<file path="config.mk">
export PLATFORM = asap7
export DESIGN_NAME = cpu_control_unit
export DESIGN_NICKNAME = d
export VERILOG_FILES = /design/src/rtl/cpu_pkg.sv /design/src/rtl/cpu_regfile.sv /design/src/rtl/cpu_control_unit.sv
export SDC_FILE = /design/constraint.sdc
export NUM_CORES = 1
export LEC_CHECK = 0
export BUFFER_PORTS_ARGS = -buffer_cell BUFx2_ASAP7_75t_R
export CAP_MARGIN = 5
export CORE_MARGIN = 0.75
export CORE_UTILIZATION = 35
export CORNER = TC
export CTS_BUF_LIST = BUFx4_ASAP7_75t_R BUFx8_ASAP7_75t_R BUFx16f_ASAP7_75t_R
export CTS_CLUSTER_SIZE = 12
export DETAILED_ROUTE_END_ITERATION = 6
export PLACE_DENSITY = 0.52
export SYNTH_ARGS = -nofsm -noshare
export SYNTH_HDL_FRONTEND = slang
export SYNTH_SLANG_ARGS = --single-unit
</file>
<file path="constraint.sdc">
# times in ps, capacitances in fF
create_clock -name clk -period 375 [get_ports clk]
set_input_delay 18.75 -clock clk [delete_from_list [all_inputs] [get_ports clk]]
set_output_delay 18.75 -clock clk [all_outputs]
set_load 5 [all_outputs]
</file>
<file path="src/rtl/cpu_pkg.sv">
// Shared constants, field widths and FSM state type for the 4-bit CPU controller.
package cpu_pkg;

  localparam int unsigned DATA_W    = 4;
  localparam int unsigned PC_W      = 4;
  localparam int unsigned INSTR_W   = 8;
  localparam int unsigned REG_IDX_W = 2;
  localparam int unsigned NUM_REGS  = 4;

  localparam logic [1:0] ALU_ADD = 2'b00;
  localparam logic [1:0] ALU_OR  = 2'b01;
  localparam logic [1:0] ALU_XOR = 2'b10;
  localparam logic [1:0] ALU_NOT = 2'b11;

  localparam logic [1:0] CLS_ALU  = 2'b00;
  localparam logic [1:0] CLS_LDI  = 2'b01;
  localparam logic [1:0] CLS_JMP  = 2'b10;
  localparam logic [1:0] CLS_HALT = 2'b11;

  typedef enum logic [1:0] {
    FETCH  = 2'b00,
    DECODE = 2'b01,
    EXEC   = 2'b10,
    HALT   = 2'b11
  } state_e;

  function automatic logic [1:0] instr_class(input logic [INSTR_W-1:0] instr);
    return instr[7:6];
  endfunction

endpackage

</file>
<file path="src/rtl/cpu_regfile.sv">
// 4x4-bit register file: one synchronous write port, three combinational read ports.
module cpu_regfile
  import cpu_pkg::*;
(
  input  logic                 i_clk,
  input  logic                 i_rst_n,
  input  logic                 i_we,
  input  logic [REG_IDX_W-1:0] i_waddr,
  input  logic [DATA_W-1:0]    i_wdata,
  input  logic [REG_IDX_W-1:0] i_raddr_a,
  input  logic [REG_IDX_W-1:0] i_raddr_b,
  input  logic [REG_IDX_W-1:0] i_raddr_dbg,
  output logic [DATA_W-1:0]    o_rdata_a,
  output logic [DATA_W-1:0]    o_rdata_b,
  output logic [DATA_W-1:0]    o_rdata_dbg
);

  logic [DATA_W-1:0] r_regs [NUM_REGS];

  always_ff @(posedge i_clk or negedge i_rst_n) begin
    if (!i_rst_n) begin
      for (int i = 0; i < NUM_REGS; i++) begin
        r_regs[i] <= '0;
      end
    end else if (i_we) begin
      r_regs[i_waddr] <= i_wdata;
    end
  end

  assign o_rdata_a   = r_regs[i_raddr_a];
  assign o_rdata_b   = r_regs[i_raddr_b];
  assign o_rdata_dbg = r_regs[i_raddr_dbg];

endmodule

</file>
<file path="src/rtl/cpu_control_unit.sv">
// Multi-cycle fetch/decode/execute controller driving an external combinational ALU.
module cpu_control_unit
  import cpu_pkg::*;
(
  input  logic                 clk,
  input  logic                 rst_n,
  output logic                 imem_req,
  output logic [PC_W-1:0]      imem_addr,
  input  logic                 imem_ack,
  input  logic [INSTR_W-1:0]   imem_data,
  output logic [DATA_W-1:0]    alu_a,
  output logic [DATA_W-1:0]    alu_b,
  output logic [1:0]           alu_control,
  input  logic [DATA_W-1:0]    alu_result,
  output logic [PC_W-1:0]      pc,
  output logic                 halted,
  input  logic [REG_IDX_W-1:0] dbg_sel,
  output logic [DATA_W-1:0]    dbg_data
);

  state_e             r_state, w_state_next;
  logic [PC_W-1:0]    r_pc, w_pc_next;
  logic [INSTR_W-1:0] r_ir, w_ir_next;
  logic               r_req, w_req_next;
  logic [DATA_W-1:0]  r_alu_a, w_alu_a_next;
  logic [DATA_W-1:0]  r_alu_b, w_alu_b_next;
  logic [1:0]         r_alu_ctl, w_alu_ctl_next;

  logic                 w_we;
  logic [REG_IDX_W-1:0] w_waddr;
  logic [DATA_W-1:0]    w_wdata;
  logic [DATA_W-1:0]    w_rdata_a;
  logic [DATA_W-1:0]    w_rdata_b;
  logic [REG_IDX_W-1:0] w_rd;
  logic [REG_IDX_W-1:0] w_rs;

  // ALU-class field positions; rd doubles as operand A source and writeback target.
  assign w_rd = r_ir[3:2];
  assign w_rs = r_ir[1:0];

  cpu_regfile u_regfile (
    .i_clk       (clk),
    .i_rst_n     (rst_n),
    .i_we        (w_we),
    .i_waddr     (w_waddr),
    .i_wdata     (w_wdata),
    .i_raddr_a   (w_rd),
    .i_raddr_b   (w_rs),
    .i_raddr_dbg (dbg_sel),
    .o_rdata_a   (w_rdata_a),
    .o_rdata_b   (w_rdata_b),
    .o_rdata_dbg (dbg_data)
  );

  always_ff @(posedge clk or negedge rst_n) begin
    if (!rst_n) begin
      r_state   <= FETCH;
      r_pc      <= '0;
      r_ir      <= '0;
      r_req     <= 1'b0;
      r_alu_a   <= '0;
      r_alu_b   <= '0;
      r_alu_ctl <= ALU_ADD;
    end else begin
      r_state   <= w_state_next;
      r_pc      <= w_pc_next;
      r_ir      <= w_ir_next;
      r_req     <= w_req_next;
      r_alu_a   <= w_alu_a_next;
      r_alu_b   <= w_alu_b_next;
      r_alu_ctl <= w_alu_ctl_next;
    end
  end

  always_comb begin
    w_state_next   = r_state;
    w_pc_next      = r_pc;
    w_ir_next      = r_ir;
    w_req_next     = r_req;
    w_alu_a_next   = r_alu_a;
    w_alu_b_next   = r_alu_b;
    w_alu_ctl_next = r_alu_ctl;
    w_we           = 1'b0;
    w_waddr        = w_rd;
    w_wdata        = alu_result;

    unique case (r_state)
      FETCH: begin
        if (!r_req) begin
          w_req_next = 1'b1;
        end else if (imem_ack) begin
          w_ir_next    = imem_data;
          w_req_next   = 1'b0;
          w_state_next = DECODE;
        end
      end
      DECODE: begin
        unique case (instr_class(r_ir))
          CLS_ALU: begin
            w_alu_a_next   = w_rdata_a;
            w_alu_b_next   = w_rdata_b;
            w_alu_ctl_next = r_ir[5:4];
            w_state_next   = EXEC;
          end
          CLS_LDI: begin
            w_we         = 1'b1;
            w_waddr      = r_ir[5:4];
            w_wdata      = r_ir[3:0];
            w_pc_next    = r_pc + PC_W'(1);
            w_state_next = FETCH;
          end
          CLS_JMP: begin
            w_pc_next    = r_ir[3:0];
            w_state_next = FETCH;
          end
          CLS_HALT: begin
            w_state_next = HALT;
          end
          default: begin
            w_state_next = HALT;
          end
        endcase
      end
      EXEC: begin
        w_we         = 1'b1;
        w_pc_next    = r_pc + PC_W'(1);
        w_state_next = FETCH;
      end
      HALT: begin
        w_state_next = HALT;
      end
      default: begin
        w_state_next = FETCH;
      end
    endcase
  end

  assign imem_req    = r_req;
  assign imem_addr   = r_pc;
  assign pc          = r_pc;
  assign alu_a       = r_alu_a;
  assign alu_b       = r_alu_b;
  assign alu_control = r_alu_ctl;
  assign halted      = (r_state == HALT);

endmodule

</file>
==> run metrics, run 1 <==
Post-DRT Antenna Nets=0; placed cell area=42.2 sq um; R2R Path Start=r_state[1]; Die Area=140 sq um; post_cts resized=0; # DRC=0; Final HPWL DP=548 um; flop2flop setup slack=74 ps; RR Endpoint=u_regfile.r_regs[0]; Yosys reg bits=41; max-cap violations=0; setup_tns=0 ps; TritonCTS clock tree=built; most common cell after layout, fill and taps aside=BUFx2; CTS H-tree depth=2; clock share of power=9.0%; Net Sw Frac=43.8%; Die Span Y=11.8 um; Mapped Cells=282; status=completed; max-slew violations=0; GRT overflow=0; RSZ-0062 raised after global routing=false; final hold vios=0; share of layout cells above drive strength 1=36.8%; post-route clock skew=2.90 ps; Die W=11.8 um; DRT Pass-1 Iters=4; per-cell routed wire length=1.70 um; Vias/cell=6.23; Max FO, Critical Path=13; CP arrival=342 ps; Synthesis Warnings=1; GPL Wtd Cong=0.532; Post-CTS Hold Buffers=17; R2R depth=5; Core Rows=38; Peak VDD IR=5570 uV; post-route cell area=44.3 sq um; first-pass GRT wire length=1210 um; max layer used=M5; cts bufs inserted=5; CTS sink count=41; CP Class=reg -> reg; clock latency on the worst-skew pair=57 ps; CTS Buffer Depth=2; fin cells=443; Post-Route WL=751 um; Critical path origin=r_state[1]; Period minus WS final=301 ps; Layout fillers=578; most frequent cells in the layout=57 x BUFx2, 41 x DFFASRHQNx1, 41 x TIEHIx1; crit path launch type=flop; Sw Pwr=399 uW; pwr/cell area=20600 nW/um^2; Req. time, crit path=416 ps; Worst Setup Slack post-DPL=81.0 ps; M2 WL=349 um; largest net degree at the start of global routing=42; setup violators final=0; initial DRC count=82; GR Util All Layers=6.86%; diode count=0; M4 routed WL=52 um; fmax=3320 MHz; CP endpoint kind=flop; P_int=513 uW; Gate power share=55.4%; area of the core=106 sq um; Post-Syn Area=37.4 sq um; Root Driver=BUFx4; Seq/Total Area, Yosys=41.6%; crit path to=u_regfile.r_regs[0]; clock slew at reported path FFs=24 ps; worst slew pin tran=195 ps; PortBufs=40; leak pwr=0.0282 uW; distinct cell type count after synthesis=32; Syn Area/Cell=0.133 sq um; Slew headroom=39.2%; Area Overhead vs Synth=18.6%; Nets=383; Top Ports=41; PnR worst setup slack=73.9 ps; initial core utilization=35.3%; number of global-route vias before repair=2464; sequential share of power=35.6%; fin crit share=80.3%; Cells after DPL=418; HP Class=in -> async; M3 routed WL=331 um; Vias=2761; Setup Buffers After CTS=0
## worst min-delay path by stage
| stage | start | endpoint | cells after the start |
|---|---|---|---|
| after floorplan | rst_n | alu_a[0] | 0 |
| after global placement | imem_data[5] | r_ir[5] | 2 |
| after detailed placement | imem_data[2] | r_ir[2] | 2 |
| after CTS | imem_data[1] | r_ir[1] | 4 |
| after global routing | imem_data[5] | r_ir[5] | 4 |
| final | rst_n | imem_addr[1] | 2 |
## flip-flops by register name (all words and copies together), names as in the netlist
| register | cells |
|---|---|
| r_state | 2 |
| alu_control | 2 |
| alu_b | 4 |
| u_regfile.r_regs | 16 |
| alu_a | 4 |
| imem_addr | 4 |
| r_ir | 8 |
| imem_req | 1 |
## layer usage
layer / GRT usage (%) / vias up
M7: 0 / -
M4: 1.77 / 31
M1: - / 1067
M3: 12.4 / 133
M2: 17.9 / 1530
M6: 0 / 0
M5: 1.75 / 0
## power by group through the flow
stage	clock, uW	sequential, uW	combinational, uW
floorplan	0	288	493
global placement	0	329	502
detailed placement	0	329	504
finish	82.5	325	506
CTS	84.3	325	508
global route	89.0	332	532
## synthesized netlist by cell type (all sizes together)
cell | n | area (sq um)
OA211 | 23 | 2.68
TIEHI | 1 | 0.0437
NAND2 | 40 | 3.62
AOI22 | 1 | 0.146
BUF | 23 | 2.30
NOR2 | 17 | 1.55
OR5 | 1 | 0.117
INV | 37 | 1.66
AO221 | 3 | 0.452
DFFASRHQN | 41 | 15.5
OR2 | 2 | 0.175
AOI21 | 2 | 0.233
OAI21 | 4 | 0.467
AO22 | 2 | 0.292
AND4 | 3 | 0.306
XOR2 | 2 | 0.335
AND2 | 3 | 0.262
OR3 | 13 | 1.14
AND3 | 6 | 0.525
OR4 | 3 | 0.306
OA21 | 29 | 2.96
AO21 | 26 | 2.29
## critical path, cell delays in order, from the launching register on
cell and delay (ps):
DFFASRHQNx1 108, AND2x2 51, AND3x1 23, AO221x1 56
NAND2x1 20, OA21x2 24
## final cells by class
type | instances | area (sq um) | share of cell area [%]
multi-input cells | 180 | 17.8 | 40.2
flip-flops and latches | 41 | 15.5 | 35.1
repair buffers | 60 | 4.42 | 9.96
well taps | 76 | 2.22 | 5.00
tie cells | 41 | 1.79 | 4.04
inverters | 37 | 1.66 | 3.75
clock buffers | 7 | 0.787 | 1.78
clock inverters | 1 | 0.0729 | 0.164
## cell families after synthesis
family	after synthesis	share of synthesized area, %
xor gates and xnor gates	2	0.897
buffers and inverters	60	10.6
AOI/OAI and AO/OA	90	25.5
and+or+nand+nor	88	21.4
DFF	41	41.6
other	1	0.117
## through the flow
stage          utilization (%)  hold WS [ps]  power [uW]
6_report                  41.9          7.46         913
5_1_grt                   41.9          10.7         953
4_1_cts                   41.9          11.5         917
3_5_place_dp              39.9          43.6         833
3_3_place_gp              39.9          43.4         831
2_1_floorplan                -         -2.41         781
(Power assumes the default switching activity.)
==> run 2: changes to the inputs <==
--- a/config.mk
+++ b/config.mk
@@ -5,6 +5,7 @@
 export SDC_FILE = /design/constraint.sdc
 export NUM_CORES = 1
 export LEC_CHECK = 0
+export ABC_AREA = 1
 export BUFFER_PORTS_ARGS = -buffer_cell BUFx2_ASAP7_75t_R
 export CAP_MARGIN = 5
 export CORE_MARGIN = 0.75
==> constraint.sdc (replaced) <==
# times in ps, capacitances in fF
create_clock -name clk -period 310 [get_ports clk]
set_input_delay 15.5 -clock clk [delete_from_list [all_inputs] [get_ports clk]]
set_output_delay 15.5 -clock clk [all_outputs]
set_load 5 [all_outputs]
==> run 2 against run 1 <==
  * Clock skew is 1.3 ps higher
  * First-iteration DRC count is 43% lower
  * Via count is 7.6% higher
  * Sequential share of layout area is 4.6 points lower
  * Largest cell class unchanged
  * Power is 35% higher
  * Final cell count is 12% higher
  * Critical path depth is 2 higher
  * Synthesized cell count is 12% higher
  * Wire length is 13% higher
  * Clock-buffer cell count stayed put
  * Maximum frequency is 4.7% higher
  * Non-clock buffer count is 14 higher
==> run metrics, run 2 <==
top cells by area, synth=DFFASRHQNx1 37%, OAI21x1 12%, OA21x2 9.9%, NAND3x1 7.6%, NAND2x1 7.1% (was DFFASRHQNx1 42%, NAND2x1 8.9%, OA21x2 7.9%, OA211x2 7.2%, AO21x1 5.8%); fin crit share=92.8% (was 80.3%); final hold vios=0 (unchanged); initial DRC count=47 (was 82); distinct cell type count after synthesis=25 (was 32); Slew headroom=41.2% (was 39.2%); worst slew pin tran=188 ps (was 195 ps); number of stages on the worst setup path=7 (was 5); P_int=629 uW (was 513 uW); CP Class=reg -> reg (unchanged); R2R depth=7 (was 5); Top delay family on crit path=compound AO/OA/AOI/OAI gates (was flip-flops); Gate power share=65.8% (was 55.4%); M4 routed WL=47 um (was 52 um); Die Area=155 sq um (was 140 sq um); PortBufs=40 (unchanged); most common cell after layout, fill and taps aside=BUFx2 (unchanged); Seq/Total Area, Yosys=36.9% (was 41.6%); M3 routed WL=446 um (was 331 um); fmax=3480 MHz (was 3320 MHz); Core Rows=40 (was 38); placed cell area=48.8 sq um (was 42.2 sq um); Final HPWL DP=637 um (was 548 um); cts bufs inserted=5 (unchanged); Max FO, Critical Path=8 (was 13); Die Span Y=12.5 um (was 11.8 um); DRT Pass-1 Iters=2 (was 4); PnR worst setup slack=22.3 ps (was 73.9 ps); Period minus WS final=288 ps (was 301 ps); leak pwr=0.0330 uW (was 0.0282 uW); initial core utilization=35.7% (was 35.3%); pwr/cell area=24200 nW/um^2 (was 20600 nW/um^2); status=completed (unchanged); Root Driver=BUFx4 (unchanged); max-cap violations=0 (unchanged); Sw Pwr=607 uW (was 399 uW); most frequent cells in the layout=58 x BUFx2, 44 x INVx1, 44 x OAI21x1 (was 57 x BUFx2, 41 x DFFASRHQNx1, 41 x TIEHIx1); CTS Buffer Depth=2 (unchanged); Slowest-stage cell, CP=DFFASRHQNx1 (unchanged); Vias=2970 (was 2761); fin cells=498 (was 443); Vias/cell=5.96 (was 6.23); area of the core=118 sq um (was 106 sq um); Synth top cells by count=44 x INVx1, 44 x OAI21x1, 41 x DFFASRHQNx1, 41 x OA21x2, 34 x NAND2x1 (was 41 x DFFASRHQNx1, 38 x NAND2x1, 35 x INVx1); crit path launch type=flop (unchanged); Post-Syn Area=42.1 sq um (was 37.4 sq um); post-route cell area=51.0 sq um (was 44.3 sq um); Largest Register=u_regfile.r_regs (unchanged); Post-DRT Antenna Nets=0 (unchanged); RSZ-0062 raised after global routing=false (unchanged); crit-path most repeated cell=OAI21x1; HP Class=in -> async (unchanged); post-route clock skew=4.21 ps (was 2.90 ps); Peak VDD IR=5930 uV (was 5570 uV); clock slew at reported path FFs=25 ps (was 24 ps); GPL Wtd Cong=0.529 (was 0.532); GRT overflow=0 (unchanged); FFs w/ async S/R, synth=100% (unchanged); Worst Setup Slack post-DPL=25.3 ps (was 81.0 ps); Syn Area/Cell=0.134 sq um (was 0.133 sq um); CP endpoint kind=flop (unchanged); Yosys top cell by area=DFFASRHQNx1 (unchanged); GR Util All Layers=7.18% (was 6.86%); M2 WL=332 um (was 349 um); Post-Route WL=846 um (was 751 um); per-cell routed wire length=1.70 um (about the same); ys flop type=DFFASRHQNx1 (unchanged); CP peak stage delay=70 ps (was 108 ps); Synthesis Warnings=1 (unchanged); Nets=434 (was 383); biggest regs=u_regfile.r_regs: 16 flops, r_ir: 8 flops (unchanged); TritonCTS clock tree=built (unchanged); CTS sink count=41 (unchanged); post-synth top area share=36.9% (was 41.6%); Yosys reg bits=41 (unchanged); worst path bufs/invs=2 (was 0); Die W=12.5 um (was 11.8 um); setup_tns=0 ps (unchanged); setup violators final=0 (unchanged); Net Sw Frac=49.1% (was 43.8%); max-slew violations=0 (unchanged); diode count=0 (unchanged); # DRC=0 (unchanged); Mapped Cells=315 (was 282); max reg flops=16 (unchanged); clock share of power=8.0% (was 9.0%); Req. time, crit path=351 ps (was 416 ps); sequential share of power=26.3% (was 35.6%); share of layout cells above drive strength 1=34.2% (was 36.8%); CP cell instances=BUFx3, INVx1, NAND2x1, NOR3x1, OAI21x1, OAI21x1, NAND2x2 (was AND2x2, AND3x1, AO221x1, NAND2x1, OA21x2); first-pass GRT wire length=1390 um (was 1210 um); CTS H-tree depth=2 (unchanged); Area Overhead vs Synth=21.2% (was 18.6%); CP arrival=328 ps (was 342 ps); clock latency on the worst-skew pair=58 ps (was 57 ps); Cells after DPL=472 (was 418); largest net degree at the start of global routing=42 (unchanged); post_cts resized=0 (unchanged); number of global-route vias before repair=2950 (was 2464); Top Ports=41 (unchanged)
-- run 2: changes by cell type after synthesis, sizes merged, moves of 4 or more --
| cell | delta |
|---|---|
| INV | +11 |
| NAND3 | +20 |
| AOI21 | +7 |
| OA21 | +12 |
| OA211 | -23 |
| OR3 | -12 |
| AND3 | -4 |
| OAI21 | +40 |
| BUF | -4 |
-- run 2: cells by family after synthesis --
group	Yosys count	share of synthesized area (%)
AO/OA/AOI/OAI	118	29.7
XOR/XNOR	3	1.14
buffers and inverters	67	9.53
flip-flops	41	36.9
other	1	0.104
AND/OR/NAND/NOR	85	22.6
-- run 2: path summary, 6_finish.rpt --
check                            from                    to  slack [ps]
max in group asynchronous       rst_n          imem_addr[2]         265
setup reg to reg           r_state[0]  u_regfile.r_regs[11]          22
hold reg to reg              alu_b[3]              alu_b[3]          56
setup / recovery           r_state[0]  u_regfile.r_regs[11]          22
hold / removal                  rst_n              alu_a[2]           7
min in group clk             imem_ack            r_state[0]           8
-- run 2: repair_timing --
| item | CTS | global route |
|---|---|---|
| setup endpoints to repair | 0 | 0 |
| hold endpoints to repair | 50 | 0 |
| setup buffers | 0 | 0 |
| hold buffers | 18 | 0 |
-- run 2: layer usage --
layer / track usage (%) / vias to the layer above / share of wire, %
M1: - / 1182 / -
M2: 15.5 / 1673 / 39
M3: 15.7 / 91 / 53
M4: 1.91 / 24 / 5.6
M5: 1.73 / 0 / 2.4
M6: 0 / 0 / 0
M7: 0 / - / 0
-- run 2: final cells by class --
cell class	instances	area [sq um]
fillers	627	66.8
multi-input cells	206	22.5
flip-flops and latches	41	15.5
repair buffers	74	5.80
well taps	80	2.33
inverters	48	2.17
tie cells	41	1.79
clock buffers	7	0.787
clock inverters	1	0.0729
-- run 2: power groups by stage --
stage	Clock [uW]	Sequential [uW]	Combinational, uW
final	98.7	325	813
after global routing	107	332	855
after floorplan	0	330	696
after detailed placement	0	330	814
after global placement	0	329	810
after CTS	102	325	819
-- run 2: per-stage QoR --
| step | hold WS (ps) | utilization [%] | total power (uW) |
|---|---|---|---|
| 2_1_floorplan | -5.66 | - | 1030 |
| 3_3_place_gp | 42.7 | 41.4 | 1140 |
| 3_5_place_dp | 42.8 | 41.4 | 1140 |
| 4_1_cts | 6.82 | 43.3 | 1250 |
| 5_1_grt | 7.17 | 43.3 | 1290 |
| 6_report | 6.53 | 43.3 | 1240 |
==> run 3: changes to the inputs <==
--- a/config.mk
+++ b/config.mk
@@ -5,7 +5,6 @@
 export SDC_FILE = /design/constraint.sdc
 export NUM_CORES = 1
 export LEC_CHECK = 0
-export ABC_AREA = 1
 export BUFFER_PORTS_ARGS = -buffer_cell BUFx2_ASAP7_75t_R
 export CAP_MARGIN = 5
 export CORE_MARGIN = 0.75
==> constraint.sdc (replaced) <==
# times in ps, capacitances in fF
create_clock -name clk -period 340 [get_ports clk]
set_input_delay 17 -clock clk [delete_from_list [all_inputs] [get_ports clk]]
set_output_delay 17 -clock clk [all_outputs]
set_load 5 [all_outputs]
==> run 3 against run 2 <==
  * Sequential power grew 6.8%
  * Worst setup slack gained 27 ps
  * Clock power shrank 14%
  * Core utilization shrank 1.2 points
  * Non-clock buffer count shrank 11
  * Via count shrank 6.3%
  * Critical path depth shrank 2
  * Maximum frequency shrank 1.2%
  * Sequential share of layout area grew 4.4 points
  * Wire length shrank 9.7%
  * Worst hold slack lost 2.2 ps
  * Global-route usage shrank 0.24 points
==> run metrics, run 3 (synthesis results as in run 1) <==
status=completed (unchanged); Overall Power=1010 uW (was 1240 uW); Peak VDD IR=7260 uV (was 5930 uV); worst slew pin tran=186 ps (was 188 ps); Area Overhead vs Synth=19.0% (was 21.2%); setup_tns=0 ps (unchanged); Largest Register=u_regfile.r_regs (unchanged); fmax=3440 MHz (was 3480 MHz); sequential share of power=34.5% (was 26.3%); max reg flops=16 (unchanged); CTS sink count=41 (unchanged); fin cells=446 (was 498); Net Sw Frac=44.5% (was 49.1%); clock share of power=8.4% (was 8.0%); M2 WL=335 um (was 332 um); M4 routed WL=56 um (was 47 um); Root Driver=BUFx4 (unchanged); crit path launch type=flop (unchanged); TritonCTS clock tree=built (unchanged); Top Ports=41 (unchanged); first-pass GRT wire length=1200 um (was 1390 um); Gate power share=57.2% (was 65.8%); CP Class=reg -> reg (unchanged); Nets=386 (was 434); per-cell routed wire length=1.71 um (was 1.70 um); Slew headroom=42.0% (was 41.2%); Vias/cell=6.24 (was 5.96); clock latency on the worst-skew pair=58 ps (about the same); RSZ-0062 raised after global routing=false (unchanged); number of global-route vias before repair=2472 (was 2950); Critical path origin=r_state[0] (unchanged); final hold vios=0 (unchanged); clock slew at reported path FFs=27 ps (was 25 ps); Vias=2782 (was 2970); Min Hold Slack=4.33 ps (was 6.53 ps); # DRC=0 (unchanged); Die Area=140 sq um (was 155 sq um); largest net degree at the start of global routing=42 (unchanged); pwr/cell area=22600 nW/um^2 (was 24200 nW/um^2); Post-DRT Antenna Nets=0 (unchanged); GPL Wtd Cong=0.538 (was 0.529); P_int=559 uW (was 629 uW); DRT Pass-1 Iters=4 (was 2); max-cap violations=0 (unchanged); Setup Buffers After CTS=0 (unchanged); Max FO, Critical Path=10 (was 8); post-route clock skew=3.88 ps (was 4.21 ps); most common cell after layout, fill and taps aside=BUFx2 (unchanged); HP Class=in -> async (unchanged); biggest regs=u_regfile.r_regs: 16 flops, r_ir: 8 flops (unchanged); Sw Pwr=449 uW (was 607 uW); Util after Layout=42.1% (was 43.3%); R2R Path Start=r_state[0] (unchanged); GRT overflow=0 (unchanged); max-slew violations=0 (unchanged); fin crit share=85.6% (was 92.8%); leak pwr=0.0285 uW (was 0.0330 uW); share of layout cells above drive strength 1=37.3% (was 34.2%); GR Util All Layers=6.94% (was 7.18%); setup violators final=0 (unchanged); Die Span Y=11.8 um (was 12.5 um); Req. time, crit path=382 ps (was 351 ps); CP endpoint kind=flop (unchanged); Period minus WS final=291 ps (was 288 ps); cts bufs inserted=5 (unchanged); M3 routed WL=352 um (was 446 um); most frequent cells in the layout=58 x BUFx2, 41 x DFFASRHQNx1, 41 x TIEHIx1 (was 58 x BUFx2, 44 x INVx1, 44 x OAI21x1); Core Rows=38 (was 40); Die W=11.8 um (was 12.5 um); initial DRC count=108 (was 47); CP arrival=333 ps (was 328 ps); Final HPWL DP=556 um (was 637 um); CTS Buffer Depth=2 (unchanged); PortBufs=40 (unchanged); Cells after DPL=420 (was 472); Post-Route WL=764 um (was 846 um); CTS H-tree depth=2 (unchanged); area of the core=106 sq um (was 118 sq um); initial core utilization=35.3% (was 35.7%); diode count=0 (unchanged)
-- run 3: changes by cell type in the layout (fill, tap and decap cells not counted), moves of 4 or more --
| cell | previous run | this run |
|---|---|---|
| AND3x1 | 2 | 6 |
| AOI21x1 | 9 | 2 |
| BUFx3 | 13 | 5 |
| INVx1 | 44 | 35 |
| NAND2x1 | 34 | 38 |
| NAND3x1 | 20 | 0 |
| OA211x2 | 0 | 23 |
| OA21x2 | 41 | 29 |
| OAI21x1 | 44 | 4 |
| OR3x1 | 1 | 13 |
-- run 3: worst paths after layout --
kind / to / slack [ps] / depth (start not counted)
setup / recovery: u_regfile.r_regs[2] / 49 / 5
hold / removal: imem_addr[3] / 4 / 2
setup reg to reg: u_regfile.r_regs[2] / 49 / 5
hold reg to reg: imem_addr[1] / 69 / 1
max in group asynchronous: u_regfile.r_regs[7] / 296 / 2
min in group clk: r_ir[5] / 9 / 4
-- run 3: per-layer routing --
metal / GRT usage [%] / share of wire [%]
M7: 0 / 0
M6: 0 / 0
M5: 1.87 / 2.6
M4: 2.07 / 7.3
M3: 13.2 / 46
M2: 17.0 / 44
-- run 3: repair_timing --
| action | 4_1_cts | 5_1_grt |
|---|---|---|
| hold buffers | 18 | 0 |
| hold endpoints to repair | 49 | 0 |
| gates resized for setup | 0 | 0 |
| endpoints found under the setup margin | 0 | 0 |
-- run 3: final cells by class --
type	count	area, sq um
clock buffers	5	0.510
flip-flops and latches	41	15.5
repair buffers	63	4.67
multi-input cells	180	17.8
well taps	76	2.22
tie cells	41	1.79
clock inverters	3	0.262
fillers	596	61.3
inverters	37	1.66
-- run 3: stage by stage --
step	instance area (sq um)	worst slack [ps]
floorplan	39.1	90.0
global placement	42.4	58.6
detailed placement	42.4	56.0
CTS	44.5	51.3
global route	44.5	40.7
finish	44.5	48.9
-- run 3: critical path, cell delays in order, from the launching register on --
cell and delay (ps):
DFFASRHQNx1 104, INVx3 32, OR3x1 38, AO221x1 55
NAND2x1 21, OA21x2 24
-- run 3: power groups by stage --
stage          Clock, uW  Combinational [uW]  Sequential, uW
6_report            84.5                 576             347
5_1_grt             91.0                 605             354
4_1_cts             87.3                 579             347
3_5_place_dp           0                 571             352
3_3_place_gp           0                 568             352
2_1_floorplan          0                 543             318
